## src/rtl/contador_ctrl_pkg.sv

```systemverilog
// Shared definitions for the BCD counter run controller: state encodings and digit widths.
package contador_ctrl_pkg;

  localparam int ST_W    = 3;
  localparam int DIGIT_W = 4;
  localparam int BCD_W   = 4 * DIGIT_W;

  typedef enum logic [ST_W-1:0] {
    ST_CLR   = 3'd0,
    ST_IDLE  = 3'd1,
    ST_RUN   = 3'd2,
    ST_PAUSE = 3'd3,
    ST_DONE  = 3'd4
  } ctl_state_e;

endpackage

```

## src/rtl/contador_debounce.sv

```systemverilog
// One-bit button filter: the output level follows the raw input only after DB_CYCLES
// consecutive samples disagree with the current level.
module contador_debounce #(
  parameter int DB_CYCLES = 4
) (
  input  logic clk,
  input  logic rst,
  input  logic raw,
  output logic level
);

  localparam int CW = (DB_CYCLES > 1) ? $clog2(DB_CYCLES) : 1;
  localparam logic [CW-1:0] CNT_LAST = CW'(DB_CYCLES - 1);

  logic [CW-1:0] cnt;

  // cnt holds how many consecutive samples have differed from level so far
  always_ff @(posedge clk) begin
    if (rst) begin
      cnt   <= '0;
      level <= 1'b0;
    end else if (raw == level) begin
      cnt <= '0;
    end else if (cnt == CNT_LAST) begin
      level <= raw;
      cnt   <= '0;
    end else begin
      cnt <= cnt + 1'b1;
    end
  end

endmodule

```

## src/rtl/contador_ctrl.sv

```systemverilog
// Run controller for the 4-digit BCD counter chain: start/stop/clear buttons, prescaled ena0,
// stop at a BCD terminal count. Define DEBOUNCE_EN to filter the buttons through contador_debounce.
module contador_ctrl
  import contador_ctrl_pkg::*;
#(
  parameter int TICK_DIV  = 2,
  parameter int DB_CYCLES = 4
) (
  input  logic              clk_ctl,
  input  logic              rstbutton_ctl,
  input  logic              start_ctl,
  input  logic              stop_ctl,
  input  logic              clear_ctl,
  input  logic [BCD_W-1:0]  limit_ctl,
  input  logic [DIGIT_W-1:0] Qdata3_ctl,
  input  logic [DIGIT_W-1:0] Qdata2_ctl,
  input  logic [DIGIT_W-1:0] Qdata1_ctl,
  input  logic [DIGIT_W-1:0] Qdata0_ctl,
  output logic              ena0_ctl,
  output logic              clr_ctl,
  output logic              running_ctl,
  output logic              done_ctl,
  output logic [ST_W-1:0]   state_ctl
);

  localparam int PW = (TICK_DIV > 1) ? $clog2(TICK_DIV) : 1;
  localparam logic [PW-1:0] PRESC_LAST = PW'(TICK_DIV - 1);

  logic start_lv, stop_lv, clear_lv;

`ifdef DEBOUNCE_EN
  contador_debounce #(.DB_CYCLES(DB_CYCLES)) u_db_start (
    .clk(clk_ctl), .rst(rstbutton_ctl), .raw(start_ctl), .level(start_lv)
  );
  contador_debounce #(.DB_CYCLES(DB_CYCLES)) u_db_stop (
    .clk(clk_ctl), .rst(rstbutton_ctl), .raw(stop_ctl), .level(stop_lv)
  );
  contador_debounce #(.DB_CYCLES(DB_CYCLES)) u_db_clear (
    .clk(clk_ctl), .rst(rstbutton_ctl), .raw(clear_ctl), .level(clear_lv)
  );
`else
  assign start_lv = start_ctl;
  assign stop_lv  = stop_ctl;
  assign clear_lv = clear_ctl;
`endif

  logic start_q, stop_q, clear_q;
  logic start_rise, stop_rise, clear_rise;

  always_ff @(posedge clk_ctl) begin
    if (rstbutton_ctl) begin
      start_q <= 1'b0;
      stop_q  <= 1'b0;
      clear_q <= 1'b0;
    end else begin
      start_q <= start_lv;
      stop_q  <= stop_lv;
      clear_q <= clear_lv;
    end
  end

  assign start_rise = start_lv & ~start_q;
  assign stop_rise  = stop_lv  & ~stop_q;
  assign clear_rise = clear_lv & ~clear_q;

  logic match;
  assign match = ({Qdata3_ctl, Qdata2_ctl, Qdata1_ctl, Qdata0_ctl} == limit_ctl);

  ctl_state_e    state, state_nx;
  logic [PW-1:0] presc, presc_nx, presc_step;

  // Event priority inside each state: clear > stop > match > start
  always_comb begin
    state_nx = state;
    unique case (state)
      ST_CLR:   state_nx = ST_IDLE;
      ST_IDLE:  if (clear_rise)      state_nx = ST_CLR;
                else if (start_rise) state_nx = ST_RUN;
      ST_RUN:   if (clear_rise)      state_nx = ST_CLR;
                else if (stop_rise)  state_nx = ST_PAUSE;
                else if (match)      state_nx = ST_DONE;
      ST_PAUSE: if (clear_rise)      state_nx = ST_CLR;
                else if (start_rise) state_nx = ST_RUN;
      ST_DONE:  if (clear_rise)      state_nx = ST_CLR;
      default:  state_nx = ST_CLR;
    endcase
  end

  assign presc_step = (presc == PRESC_LAST) ? '0 : presc + 1'b1;

  // The prescaler survives a pause so resuming does not add or lose part of a tick
  always_comb begin
    presc_nx = '0;
    if (state_nx == ST_RUN || state_nx == ST_PAUSE)
      presc_nx = (state == ST_RUN) ? presc_step : presc;
  end

  always_ff @(posedge clk_ctl) begin
    if (rstbutton_ctl) begin
      state <= ST_CLR;
      presc <= '0;
    end else begin
      state <= state_nx;
      presc <= presc_nx;
    end
  end

  // Outputs are forced low for as long as reset is held
  assign ena0_ctl    = ~rstbutton_ctl & (state == ST_RUN) & (presc == PRESC_LAST) & ~match;
  assign clr_ctl     = ~rstbutton_ctl & (state == ST_CLR);
  assign running_ctl = ~rstbutton_ctl & (state == ST_RUN);
  assign done_ctl    = ~rstbutton_ctl & (state == ST_DONE);
  assign state_ctl   = rstbutton_ctl ? '0 : state;

endmodule
```

## config.mk

```make
export PLATFORM = ihp-sg13g2
export DESIGN_NAME = contador_ctrl
export DESIGN_NICKNAME = d
export VERILOG_FILES = /design/src/rtl/contador_ctrl_pkg.sv /design/src/rtl/contador_debounce.sv /design/src/rtl/contador_ctrl.sv
export SDC_FILE = /design/constraint.sdc
export NUM_CORES = 1
export LEC_CHECK = 0
export ABC_AREA = 1
export BUFFER_PORTS_ARGS = -buffer_cell sg13g2_buf_2
export CAP_MARGIN = 10
export CELL_PAD_IN_SITES_DETAIL_PLACEMENT = 2
export CELL_PAD_IN_SITES_GLOBAL_PLACEMENT = 2
export CORE_ASPECT_RATIO = 1.1
export CORE_UTILIZATION = 21
export DETAILED_ROUTE_END_ITERATION = 7
export GPL_ROUTABILITY_DRIVEN = 0
export PLACE_DENSITY_LB_ADDON = 0.1
export REMOVE_ABC_BUFFERS = 1
export SLEW_MARGIN = 25
export SYNTH_ARGS = -nofsm -noshare
export SYNTH_HDL_FRONTEND = slang
export SYNTH_SLANG_ARGS = --single-unit
```

## constraint.sdc

```tcl
create_clock -name clk_ctl -period 0.9 [get_ports clk_ctl]
set_clock_uncertainty 0.1 [all_clocks]
set_input_delay 0.18 -clock clk_ctl [delete_from_list [all_inputs] [get_ports clk_ctl]]
set_output_delay 0.18 -clock clk_ctl [all_outputs]
set_load 0.02 [all_outputs]
```

# Yosys cells after proc, flatten, opt, wreduce, memory -nomap -nowiden
# Cells that the tools add are included.
[totals] out_inout_bits=7 word_cells=40 regBits=7
[op_classes] bitwise=14 eq_ne=7 n_reduce_logical=4 addsub=1 muxes=9
[ops] cell="3-bit 2-to-1 mux" count=7
[ops] cell="16-bit == test" count=1
[ops] cell="3-bit by 2-bit == test with 1-bit output, second input constant" count=4
[ops] cell="3-bit case mux with 4 select lines" count=1
[ops] cell="1-bit bitwise AND" count=8
[ops] cell="1-bit NOT" count=6
[ops] cell="2-bit OR reduction" count=2
[ops] cell="3-bit by 1-bit == test with 1-bit output, second input constant" count=1
[ops] cell="3-bit == test, second input constant" count=1
[ops] cell="3-bit zero test" count=1
[ops] cell="1-bit adder, second input constant" count=1
[ops] cell="1-bit logical OR" count=1
[ops] cell="1-bit 2-to-1 mux" count=1

# Logic depth before layout (Yosys ltp)
# Gate-level depths: netlist of run 1.
[logic_depth] depth_word=9 depth_mapped=8

# Least setup slack after synthesis of run 1
# OpenSTA, ideal clock, no wires.
[synth_path] path_type="reg2out" start="reg state[1]" end="out ena0_ctl" required_ns=0.620 path_buffers=0 slack_ns=-0.205 t_arrival_ns=0.825 path_stages_with_launch=7 path_cell_list="dfrbpq_1 > inv_4 > nor3_2 > inv_1 > nor2_1 > nand2_1 > nor2_1"
[synth_via] elab_chain_len=4
[synth_rtl] item="from (decl)" line_no="contador_ctrl.sv:69" rtl="ctl_state_e state, state_nx;"
[synth_rtl] item="from (signal assigned)" line_no="contador_ctrl.sv:103" rtl="state <= state_nx;"
[synth_rtl] item="3-bit by 2-bit == test with 1-bit output"
[synth_rtl] item="1-bit bitwise AND"
[synth_rtl] item="via running_ctl" line_no="contador_ctrl.sv:21" rtl="output logic running_ctl,"
[synth_rtl] item="1-bit bitwise AND (2 in a row)" line_no="contador_ctrl.sv:109" rtl="assign ena0_ctl = ~rstbutton_ctl & (state == ST_RUN) & (presc == PRESC_LAST) & ~match;"
[synth_rtl] item="to (decl)" line_no="contador_ctrl.sv:19" rtl="output logic ena0_ctl,"
# The timed path passes the listed nets, and every way through them passes these cells.

# Worst setup path in the final report of run 1
[layout_path] start="reg state[1]" end="out state_ctl[1]"
[layout_via] elab_chain_len=1
[layout_rtl] item="3-bit 2-to-1 mux" line_no="contador_ctrl.sv:113" rtl="assign state_ctl = rstbutton_ctl ? '0 : state;"
[layout_rtl] item="to (decl)" line_no="contador_ctrl.sv:23" rtl="output logic [ST_W-1:0] state_ctl"
# Every way passes these cells.

==> results of run 1 <==
power groups by stage:
stage	clock network (mW)	registers [mW]	logic (mW)
3_3_place_gp	0	0.448	0.186
2_1_floorplan	0	0.449	0.0915
3_5_place_dp	0	0.448	0.191
4_1_cts	0.214	0.444	0.218
6_report	0.211	0.444	0.242
5_1_grt	0.236	0.445	0.265
metrics by stage:
step / setup TNS [ps] / hold WS, ps
after CTS: -1708 / 68.28
after global routing: -2306 / 76.22
final: -1507 / 69.12
after detailed placement: -723.6 / 244.7
after floorplan: -242.1 / 132.8
after global placement: -602.3 / 242.6
final cells by class:
type,count,share of cell area
inverter,8,0.02716
multi-input combinational,61,0.3647
clock buffer,3,0.02328
tie,7,0.02716
clock inverter,1,0.002910
timing repair buffer,61,0.3695
sequential,7,0.1853
flip-flops by register name, summed over array words and instances (netlist names):
signal,cells
clear_q,1
state,3
presc,1
stop_q,1
start_q,1
metal layers:
layer | GRT usage | wire length [um]
Metal5 | 0 | 0
Metal2 | 0.1341 | 2134
Metal4 | 0 | 0
Metal3 | 0.05854 | 1317
cell usage in the layout (no fill, tap or decap), drive strengths merged:
cell type / instances
a21oi: 2
a22oi: 1
and2: 1
buf: 64
dfrbpq: 7
inv: 9
nand2: 12
nand2b: 2
nand3: 1
nor2: 15
nor2b: 5
nor3: 2
nor4: 1
o21ai: 2
tiehi: 7
xnor2: 17
cells by family after synthesis:
logic type	share of synthesized area
other	0.006993
AND/OR/NAND/NOR	0.3234
flip-flops	0.3304
buffers and inverters	0.05595
AO/OA/AOI/OAI	0.04542
XOR/XNOR	0.2378
critical path, cell delays in order (launching register included):
cell	delay, ps
sg13g2_dfrbpq_2	200
sg13g2_inv_4	30
sg13g2_buf_2	80
sg13g2_buf_8	70
sg13g2_buf_8	70
sg13g2_buf_8	70
sg13g2_nor2_2	60
sg13g2_buf_8	80
worst paths after layout:
check	end	start	cells after the start	slack (ps)
hold / removal	start_q	start_ctl	3	70
setup / recovery	state_ctl[1]	state[1]	7	-200
hold reg to reg	presc	presc	2	290
setup reg to reg	presc	state[1]	8	-170
timing repair:
item / 4_1_cts / 5_1_grt
pin swaps: 5 / 12
gates resized for setup: 20 / 20
setup buffers: 6 / 3
setup endpoints to repair: 11 / 11
cloned: 0 / 0
==> impl_results.md, run 1 <==
- Result of the run: finished, violations left
- Violated checks: negative setup slack
- F_max: 906.1 MHz
- Dpl hpwl: 2773 um
- Max rail drop VDD: 7.104 mV
- Design area: 1871 um2
- Clock insertion delay at the later pin of the skew report: 170 ps
- TritonCTS buffer count: 3
- Width of the die: 102.0 um
- Net switching fraction of the power: 0.2156
- Number of hold violations in the final report: 0
- Hold crit path type: input pin to flop
- Clock share of power: 0.235
- Worst Setup Path Type: flop to primary output
- Die Footprint: 11,090 um2
- Max-cap violation count: 0
- Yosys warning count: 1
- Number of antenna repair diodes: 0
- Total cell area at the placement stage: 1557 um2
- Setup repair after global routing missed its margin: yes
- Largest net degree at the start of global routing: 6
- Height of the die: 108.7 um
- Static leakage power: 190.8 nW
- Reg power frac: 0.495
- Biggest area consumer among synthesized cells: sg13g2_dfrbpq_1
- Number of failing setup endpoints in the final timing report: 11
- Design internal power: 702.9 uW
- Crit. End Element: primary output
- # H-tree levels: 1
- Top-level port count: 44
- Overall overflow remaining after global route: 0
- Post-place setup slack: -174.9 ps
- Post-synthesis sequential area ratio: 0.3304
- Proportion of power drawn by combinational gates: 0.270
- Mean number of vias per cell: 4.439
- Transition time at the pin with the least slew margin: 287.6 ps
- Total number of vias: 657
- Area share of the largest cell type after synthesis: 0.3304
- Buffers from clock root to sink, at most: 2
- Data required time of the worst path: 620 ps
- Mean routed wirelength per cell: 23.32 um
- Number of distinct library cell variants in the gate-level netlist after synthesis: 20
- Final design utilization: 0.3904
- Overall Global Routing Usage: 0.04548
- Number of global-route vias before repair: 739
- Kind of start point of the critical path: flop
- Placeable core region: 4792 um2
- Overall power of the completed layout: 896.4 uW
- Post-detailed-route DRC marker count: 0
- Antenna violation net count after detailed routing: 0
- Total power per unit cell area: 479.2 nW/um2
- Post-synthesis cell area: 1038 um2
- Flops & latches, synth: 7
- Final critical delay including setup and external delays: 1104 ps
- Clock sink count: 7
- Clock tree root buffer cell: sg13g2_buf_4
- Post-layout net count: 186
- Number of non-filler instances in the completed layout: 148
- Count of input and output buffers: 43
- First-pass GRT wire length: 5227 um
- Post-CTS Hold Fix Bufs: 0
- Detailed router's first-iteration violation count: 32
- Signed area change from the synthesized netlist to the final layout: 80.25%
- Dominant cell by count in the synthesized netlist: sg13g2_xnor2_1
- Most numerous cell types in the synthesized netlist: 17 x sg13g2_xnor2_1, 13 x sg13g2_nor2_1, 11 x sg13g2_nand2_1, 7 x sg13g2_dfrbpq_1, 7 x sg13g2_inv_1
- Number of instances in the placed design: 139
- Leading cell types by total area after synthesis: sg13g2_dfrbpq_1 33%, sg13g2_xnor2_1 24%, sg13g2_nor2_1 9.1%, sg13g2_nand2_1 7.7%, sg13g2_inv_1 3.7%
- Signal arrival time at the worst endpoint: 820 ps
- Switching power total: 193.3 uW
- Tap cell count: 0
- Starting density of the core: 0.2166
- Clock Pin Slew Worst Setup and Hold Paths: 40 ps
- Number of max-slew violations in the final report: 0
- Portion of the clock cycle consumed by the worst path in the final layout: 1.226
- Fillers: 350
- Pins over their fanout limit: 0
- PnR worst setup slack: -203.6 ps
- Antenna violations before repair: 0
- Top flip-flop cell by instance count after synthesis: sg13g2_dfrbpq_1
- Post-Syn Area per Cell: 13.31 um2
- Largest driver fanout on the critical path: 2
- Remaining max-slew budget at the tightest pin: 0.8853
- Fraction of layout instances using a drive strength above 1: 0.5405
- Area taken by flip-flops and latches: 346.6 um2
- Instance count of the mapped netlist: 78
- Count of standard-cell rows: 19
- CTS tree: built
- Final WL: 3452 um
- Number of optimization iterations in the first detailed-route pass: 3
- Area used by multi-input combinational logic: 682.2 um2
Note: power is estimated with default switching activity, not from simulation.
==> run 2: changes to the inputs <==
Settings changed: CORE_MARGIN from default to 20.
==> run 2 against run 1 <==
Net effect: the run still ends with negative setup slack unresolved; clock power decreased by 29%; cell count increased by 1.4%; worst hold slack improved by 7.4 ps; sequential share of layout area increased by 0.097 points; sequential power about the same; core utilization increased by 2.2 points; final area unchanged; count of clock-buffer cells in the layout unchanged; register-to-register slack about the same; setup slack got worse by 4.7 ps; non-clock buffer count increased by 2; combinational power decreased by 5%; critical endpoint is now ena0_ctl.
==> impl_results.md, run 2 (same netlist as run 1, synthesis figures left out) <==
- Result of the run: finished, violations left
- Violated checks: negative setup slack
- Die Footprint: 12,170 um2 (+9.7%)
- PnR worst setup slack: -208.3 ps (-4.674 ps)
- Post-layout net count: 188 (+1.1%)
- Setup repair after global routing missed its margin: yes
- Portion of the clock cycle consumed by the worst path in the final layout: 1.231 (+0.005193)
- Number of instances in the placed design: 142 (+2.2%)
- Clock Pin Slew Worst Setup and Hold Paths: 50 ps (about the same)
- Kind of start point of the critical path: flop
- First-pass GRT wire length: 4939 um (-5.5%)
- Hold crit path type: input pin to flop
- Post-CTS Hold Fix Bufs: 0 (unchanged)
- # H-tree levels: 1 (unchanged)
- Crit. End Element: primary output
- Crit path top cell by count: sg13g2_nor2_2
- Final design utilization: 0.4121 (+0.02169)
- Max rail drop VDD: 4.656 mV (-34%)
- Dpl hpwl: 3000 um (+8.2%)
- Top library cells by usage in the layout, fill and taps aside: 42 x sg13g2_buf_2, 17 x sg13g2_xnor2_1, 15 x sg13g2_buf_1
- Starting density of the core: 0.2286 (+0.01203)
- Data required time of the worst path: 620 ps (about the same)
- Largest stage delay, worst path: 200 ps (about the same)
- Buffers from clock root to sink, at most: 2 (unchanged)
- Count of standard-cell rows: 18 (-1)
- Width of the die: 107.0 um (+4.9%)
- Tap cell count: 0 (unchanged)
- Antenna violations before repair: 0 (unchanged)
- Number of antenna repair diodes: 0 (unchanged)
- Number of max-slew violations in the final report: 0 (unchanged)
- Pins over their fanout limit: 0 (unchanged)
- Mean routed wirelength per cell: 23.01 um (-1.3%)
- Placeable core region: 4540 um2 (-5.3%)
- Antenna violation net count after detailed routing: 0 (unchanged)
- Delay-heaviest family, CP: simple AND/OR/NAND/NOR gates
- Number of global-route vias before repair: 739 (unchanged)
- Mean number of vias per cell: 4.387 (-1.2%)
- Total buffers and inverters traversed by the critical path: 2 (-4)
- Number of failing setup endpoints in the final timing report: 11 (unchanged)
- Clock tree root buffer cell: sg13g2_buf_2
- Most common cell after layout, fill and taps aside: sg13g2_buf_2
- Largest net degree at the start of global routing: 7 (+1)
- Top-level port count: 44 (unchanged)
- Max-cap violation count: 0 (unchanged)
- Register containing the most flip-flops in the final layout: state
- Remaining max-slew budget at the tightest pin: 0.9137 (+0.02840)
- CTS tree: built
- Crit-path slowest cell: sg13g2_dfrbpq_2
- Final critical delay including setup and external delays: 1108 ps (+4.674 ps)
- Overall overflow remaining after global route: 0 (unchanged)
- Height of the die: 113.7 um (+4.6%)
- Number of non-filler instances in the completed layout: 150 (+1.4%)
- Final WL: 3452 um (unchanged)
- Total power per unit cell area: 441.3 nW/um2 (-7.9%)
- Count of input and output buffers: 43 (unchanged)
- Post-detailed-route DRC marker count: 0 (unchanged)
- Worst Setup Path Type: flop to primary output
- Static leakage power: 176.9 nW (-7.3%)
- Post-place setup slack: -188.2 ps (-13.30 ps)
- Signed area change from the synthesized netlist to the final layout: 80.25% (unchanged)
- Total number of vias: 658 (+0.15%)
- Overall Global Routing Usage: 0.03933 (-0.006158)
- F_max: 902.3 MHz (-0.42%)
- Clock insertion delay at the later pin of the skew report: 150 ps (-20 ps)
- Detailed router's first-iteration violation count: 36 (+13%)
- Clock sink count: 7 (unchanged)
- Number of optimization iterations in the first detailed-route pass: 2 (-1)
- Cell chain of the critical path: nor3_2, inv_2, nor2_2, nand2_2, nor2_2, buf_8
- Number of hold violations in the final report: 0 (unchanged)
- Signal arrival time at the worst endpoint: 830 ps (about the same)
- Largest driver fanout on the critical path: 2 (unchanged)
- Transition time at the pin with the least slew margin: 216.4 ps (-71.20 ps)
- TritonCTS buffer count: 3 (unchanged)
- Fraction of layout instances using a drive strength above 1: 0.5067 (-0.03387)
- Number of flip-flops under the largest register name: 3 (unchanged)
==> run 2: worst min-delay path, cell delays in order <==
cell           delay, ps
sg13g2_buf_2          60
sg13g2_inv_1          40
sg13g2_nor2_1         30
==> run 2: worst paths after layout <==
kind / start / endpoint / slack (ps) / cells past startpoint
min: start_ctl / start_q / 80 / 3
max: state[0] / ena0_ctl / -210 / 6
min reg2reg: presc / presc / 270 / 2
max reg2reg: state[0] / presc / -170 / 7
==> run 2: cell type report <==
cell class,count,area (um2)
fill,323,2669
timing repair buffer,63,696.7
multi-input combinational,61,685.8
sequential,7,348.4
inverter,8,56.25
tie,7,50.80
clock buffer,3,27.22
clock inverter,1,5.443
==> run 2: layer usage <==
| layer | wire (um) | up-vias | track usage |
|---|---|---|---|
| Metal5 | 0 | - | 0 |
| Metal4 | 0 | 0 | 0 |
| Metal3 | 1377 | 0 | 0.05808 |
| Metal2 | 2075 | 276 | 0.1050 |
| Metal1 | - | 382 | - |
==> run 2: report_power, final <==
group          switching, mW  internal, mW
registers            0.00634         0.439
clock network         0.0807        0.0694
logic                 0.0970         0.133
==> run 2: per-stage QoR <==
step | TNS, ps | power [mW] | cell area [um2] | hold WS [ps]
after floorplan | -242.1 | 0.5401 | 1072 | 132.8
after global placement | -658.2 | 0.6343 | 1580 | 241.4
after detailed placement | -746.1 | 0.6413 | 1580 | 246.1
after CTS | -1402 | 0.8069 | 1753 | 73.89
after global routing | -2169 | 0.8700 | 1871 | 71.47
final | -1392 | 0.8255 | 1871 | 76.56
==> run 2: timing repair <==
item                                    in CTS  in global routing
endpoints found under the setup margin      11                 11
setup buffers                                5                  3
gates resized for setup                     21                 15
pin swaps                                    9                 13
==> run 3: changes to the inputs <==
Settings changed: BUFFER_PORTS_ARGS -buffer_cell sg13g2_buf_2 to default, CORE_AREA from default to 20 20 83 86, CORE_ASPECT_RATIO 1.1 to default, CORE_MARGIN 20 to default, CORE_UTILIZATION 21 to default, DIE_AREA from default to 0 0 103 106, DONT_BUFFER_PORTS from default to 1.
==> run 3 against run 2 <==
Net effect: the run still ends with negative setup slack unresolved; flip-flop and latch count is the same; cell count shrank 27%; clock power grew 3%; final area shrank 24%; critical endpoint unchanged.
==> impl_results.md, run 3 (same netlist as run 1, synthesis figures left out) <==
- Antenna violations before repair: 0 (unchanged)
- Detailed router's first-iteration violation count: 9 (-75%)
- Fraction of layout instances using a drive strength above 1: 0.2844 (-0.2223)
- Total cell area at the placement stage: 1183 um2 (-25%)
- Number of flip-flops under the largest register name: 3 (unchanged)
- PnR worst setup slack: -210.5 ps (-2.171 ps)
- Hold crit path type: input pin to flop
- Cells on worst reg2reg path: 6 (-1)
- Portion of the clock cycle consumed by the worst path in the final layout: 1.234 (+0.002412)
- Most common cell after layout, fill and taps aside: sg13g2_xnor2_1
- Count of input and output buffers: 0 (-100%)
- Max-cap violation count: 0 (unchanged)
- Signal arrival time at the worst endpoint: 830 ps (about the same)
- # H-tree levels: 1 (unchanged)
- Fillers: 275 (-15%)
- Setup repair after global routing missed its margin: yes
- Largest net degree at the start of global routing: 8 (+1)
- Post-detailed-route DRC marker count: 0 (unchanged)
- Remaining max-slew budget at the tightest pin: 0.9434 (+0.02968)
- Buffers from clock root to sink, at most: 2 (unchanged)
- Total power per unit cell area: 528.8 nW/um2 (+20%)
- Crit. End Element: primary output
- Transition time at the pin with the least slew margin: 142.0 ps (-74.41 ps)
- Overall overflow remaining after global route: 0 (unchanged)
- Register containing the most flip-flops in the final layout: state
- Number of optimization iterations in the first detailed-route pass: 4 (+2)
- Clock Pin Slew Worst Setup and Hold Paths: 50 ps (about the same)
- Metal3 demand-to-capacity share in global routing: 0.06122 (+0.003142)
- Crit-path slowest cell: sg13g2_dfrbpq_2
- Design area: 1428 um2 (-24%)
- Clock sink count: 7 (unchanged)
- Total number of vias: 509 (-23%)
- CTS tree: built
- Starting density of the core: 0.2750 (+0.04638)
- First-pass GRT wire length: 4312 um (-13%)
- DR WL Metal3: 1237 um (-10%)
- Mean number of vias per cell: 4.670 (+6.5%)
- Final critical delay including setup and external delays: 1110 ps (+2.171 ps)
- Crit path top cell by count: sg13g2_nor2_2
- Number of antenna repair diodes: 0 (unchanged)
- Metal4 GRT Util: 0 (unchanged)
- Metal4 layer wire length in the routed design: 10 um (+10 um)
- Kind of start point of the critical path: flop
- Worst Hold End: clear_q
- Largest driver fanout on the critical path: 2 (unchanged)
- Data required time of the worst path: 620 ps (about the same)
- Clock insertion delay at the later pin of the skew report: 160 ps (about the same)
- Result of the run: finished, violations left
- Violated checks: negative setup slack
- Tap cell count: 0 (unchanged)
- Number of hold violations in the final report: 0 (unchanged)
- Metal2 track demand over resource in global routing: 0.1053 (+0.0003015)
- Worst Min Path Start: clear_ctl
- Antenna violation net count after detailed routing: 0 (unchanged)
- Top library cells by usage in the layout, fill and taps aside: 17 x sg13g2_xnor2_1, 12 x sg13g2_buf_1, 10 x sg13g2_nand2_1
- Worst hold stages: 2 (-1)
- Worst r2r dst: presc
- Clock tree root buffer cell: sg13g2_buf_2
- TritonCTS buffer count: 3 (unchanged)
- Final WL: 2958 um (-14%)
- Overall Global Routing Usage: 0.03998 (+0.0006510)
- Post-layout net count: 147 (-22%)
- Cell chain of the critical path: nor3_2, inv_2, nor2_2, nand2_2, nor2_2, buf_8
- R2R Path Start: state[0]
- Number of failing setup endpoints in the final timing report: 8 (-3)
- Slack of the worst reg-to-reg path: -90 ps (+80 ps)
- Largest stage delay, worst path: 200 ps (about the same)
- Placeable core region: 3774 um2 (-17%)
- Count of standard-cell rows: 16 (-2)
- Top-level port count: 44 (unchanged)
- Height of the die: 106 um (-6.8%)
- Mean routed wirelength per cell: 27.14 um (+18%)
- Pins over their fanout limit: 0 (unchanged)
- F_max: 900.5 MHz (-0.20%)
- Number of max-slew violations in the final report: 0 (unchanged)
- Die Footprint: 10,920 um2 (-10%)
- Width of the die: 103 um (-3.8%)
- Max rail drop VDD: 5.045 mV (+8.4%)
- Static leakage power: 149.7 nW (-15%)
- Overall power of the completed layout: 755.1 uW (-8.5%)
- Number of global-route vias before repair: 590 (-20%)
- Length of routed wiring on Metal2: 1710 um (-18%)
- Signed area change from the synthesized netlist to the final layout: 37.59%
- Worst Setup Path Type: flop to primary output
- Most congested layer reported by global routing: Metal2
- Dpl hpwl: 2503 um (-17%)
## run 3: changes by cell type in the layout (fill, tap and decap cells not counted), sizes merged
| cell | previous run | this run |
|---|---|---|
| buf | 66 | 22 |
| dlygate4sd3 | 0 | 3 |
## run 3: what timing repair did
action | CTS | global route
cloned | 0 | 0
resized for setup | 19 | 8
endpoints found under the setup margin | 10 | 11
setup buffers | 4 | 4
hold buffers | 1 | 2
hold endpoints to repair | 3 | 2
pin swaps | 5 | 7
## run 3: worst max path at each step
stage	start	to	depth (start not counted)
2_1_floorplan	state[1]	ena0_ctl	6
3_3_place_gp	state[1]	ena0_ctl	7
3_5_place_dp	state[1]	ena0_ctl	7
4_1_cts	state[1]	ena0_ctl	7
5_1_grt	state[1]	ena0_ctl	7
6_report	state[0]	ena0_ctl	6
## run 3: area by class of cell
class                      instances  area, um2  share of cell area
timing repair buffer              22      272.2              0.1906
inverter                           8      50.80             0.03558
clock buffer                       3      27.22             0.01906
multi-input combinational         61      673.1              0.4714
clock inverter                     1      5.443            0.003812
tie                                7      50.80             0.03558
sequential                         7      348.4              0.2440
## run 3: where the power goes
| group | switching, mW | total, mW | internal, mW |
|---|---|---|---|
| sequential | 0.00647 | 0.446 | 0.439 |
| clock | 0.0843 | 0.154 | 0.0694 |
| combinational | 0.0697 | 0.156 | 0.0862 |
| total | 0.160 | 0.755 | 0.595 |
## run 3: through the flow
step | hold WS (ps) | util | TNS [ps] | setup slack (ps) | std cells
floorplan | 132.8 | - | -242.1 | -204.6 | 83
global placement | 139.5 | 0.3135 | -385.4 | -79.74 | 98
detailed placement | 141.7 | 0.3135 | -529.5 | -120.5 | 98
CTS | 5.411 | 0.3543 | -1147 | -223.4 | 105
global route | 0.05890 | 0.3784 | -1738 | -294.4 | 109
finish | 18.40 | 0.3784 | -1095 | -210.5 | 109
## run 3: critical path: cells and delay by family (launching register included)
| kind | cells | cell delay (ps) |
|---|---|---|
| flip-flops | 1 | 200 |
| AND/OR/NAND/NOR | 4 | 330 |
| buffers and inverters | 2 | 140 |
## run 3: routing by layer
layer / share of wire / vias to the layer above
Metal3: 0.42 / 2
Metal1: - / 297
Metal2: 0.58 / 210
Metal4: 0.0034 / 0
Metal5: 0 / -
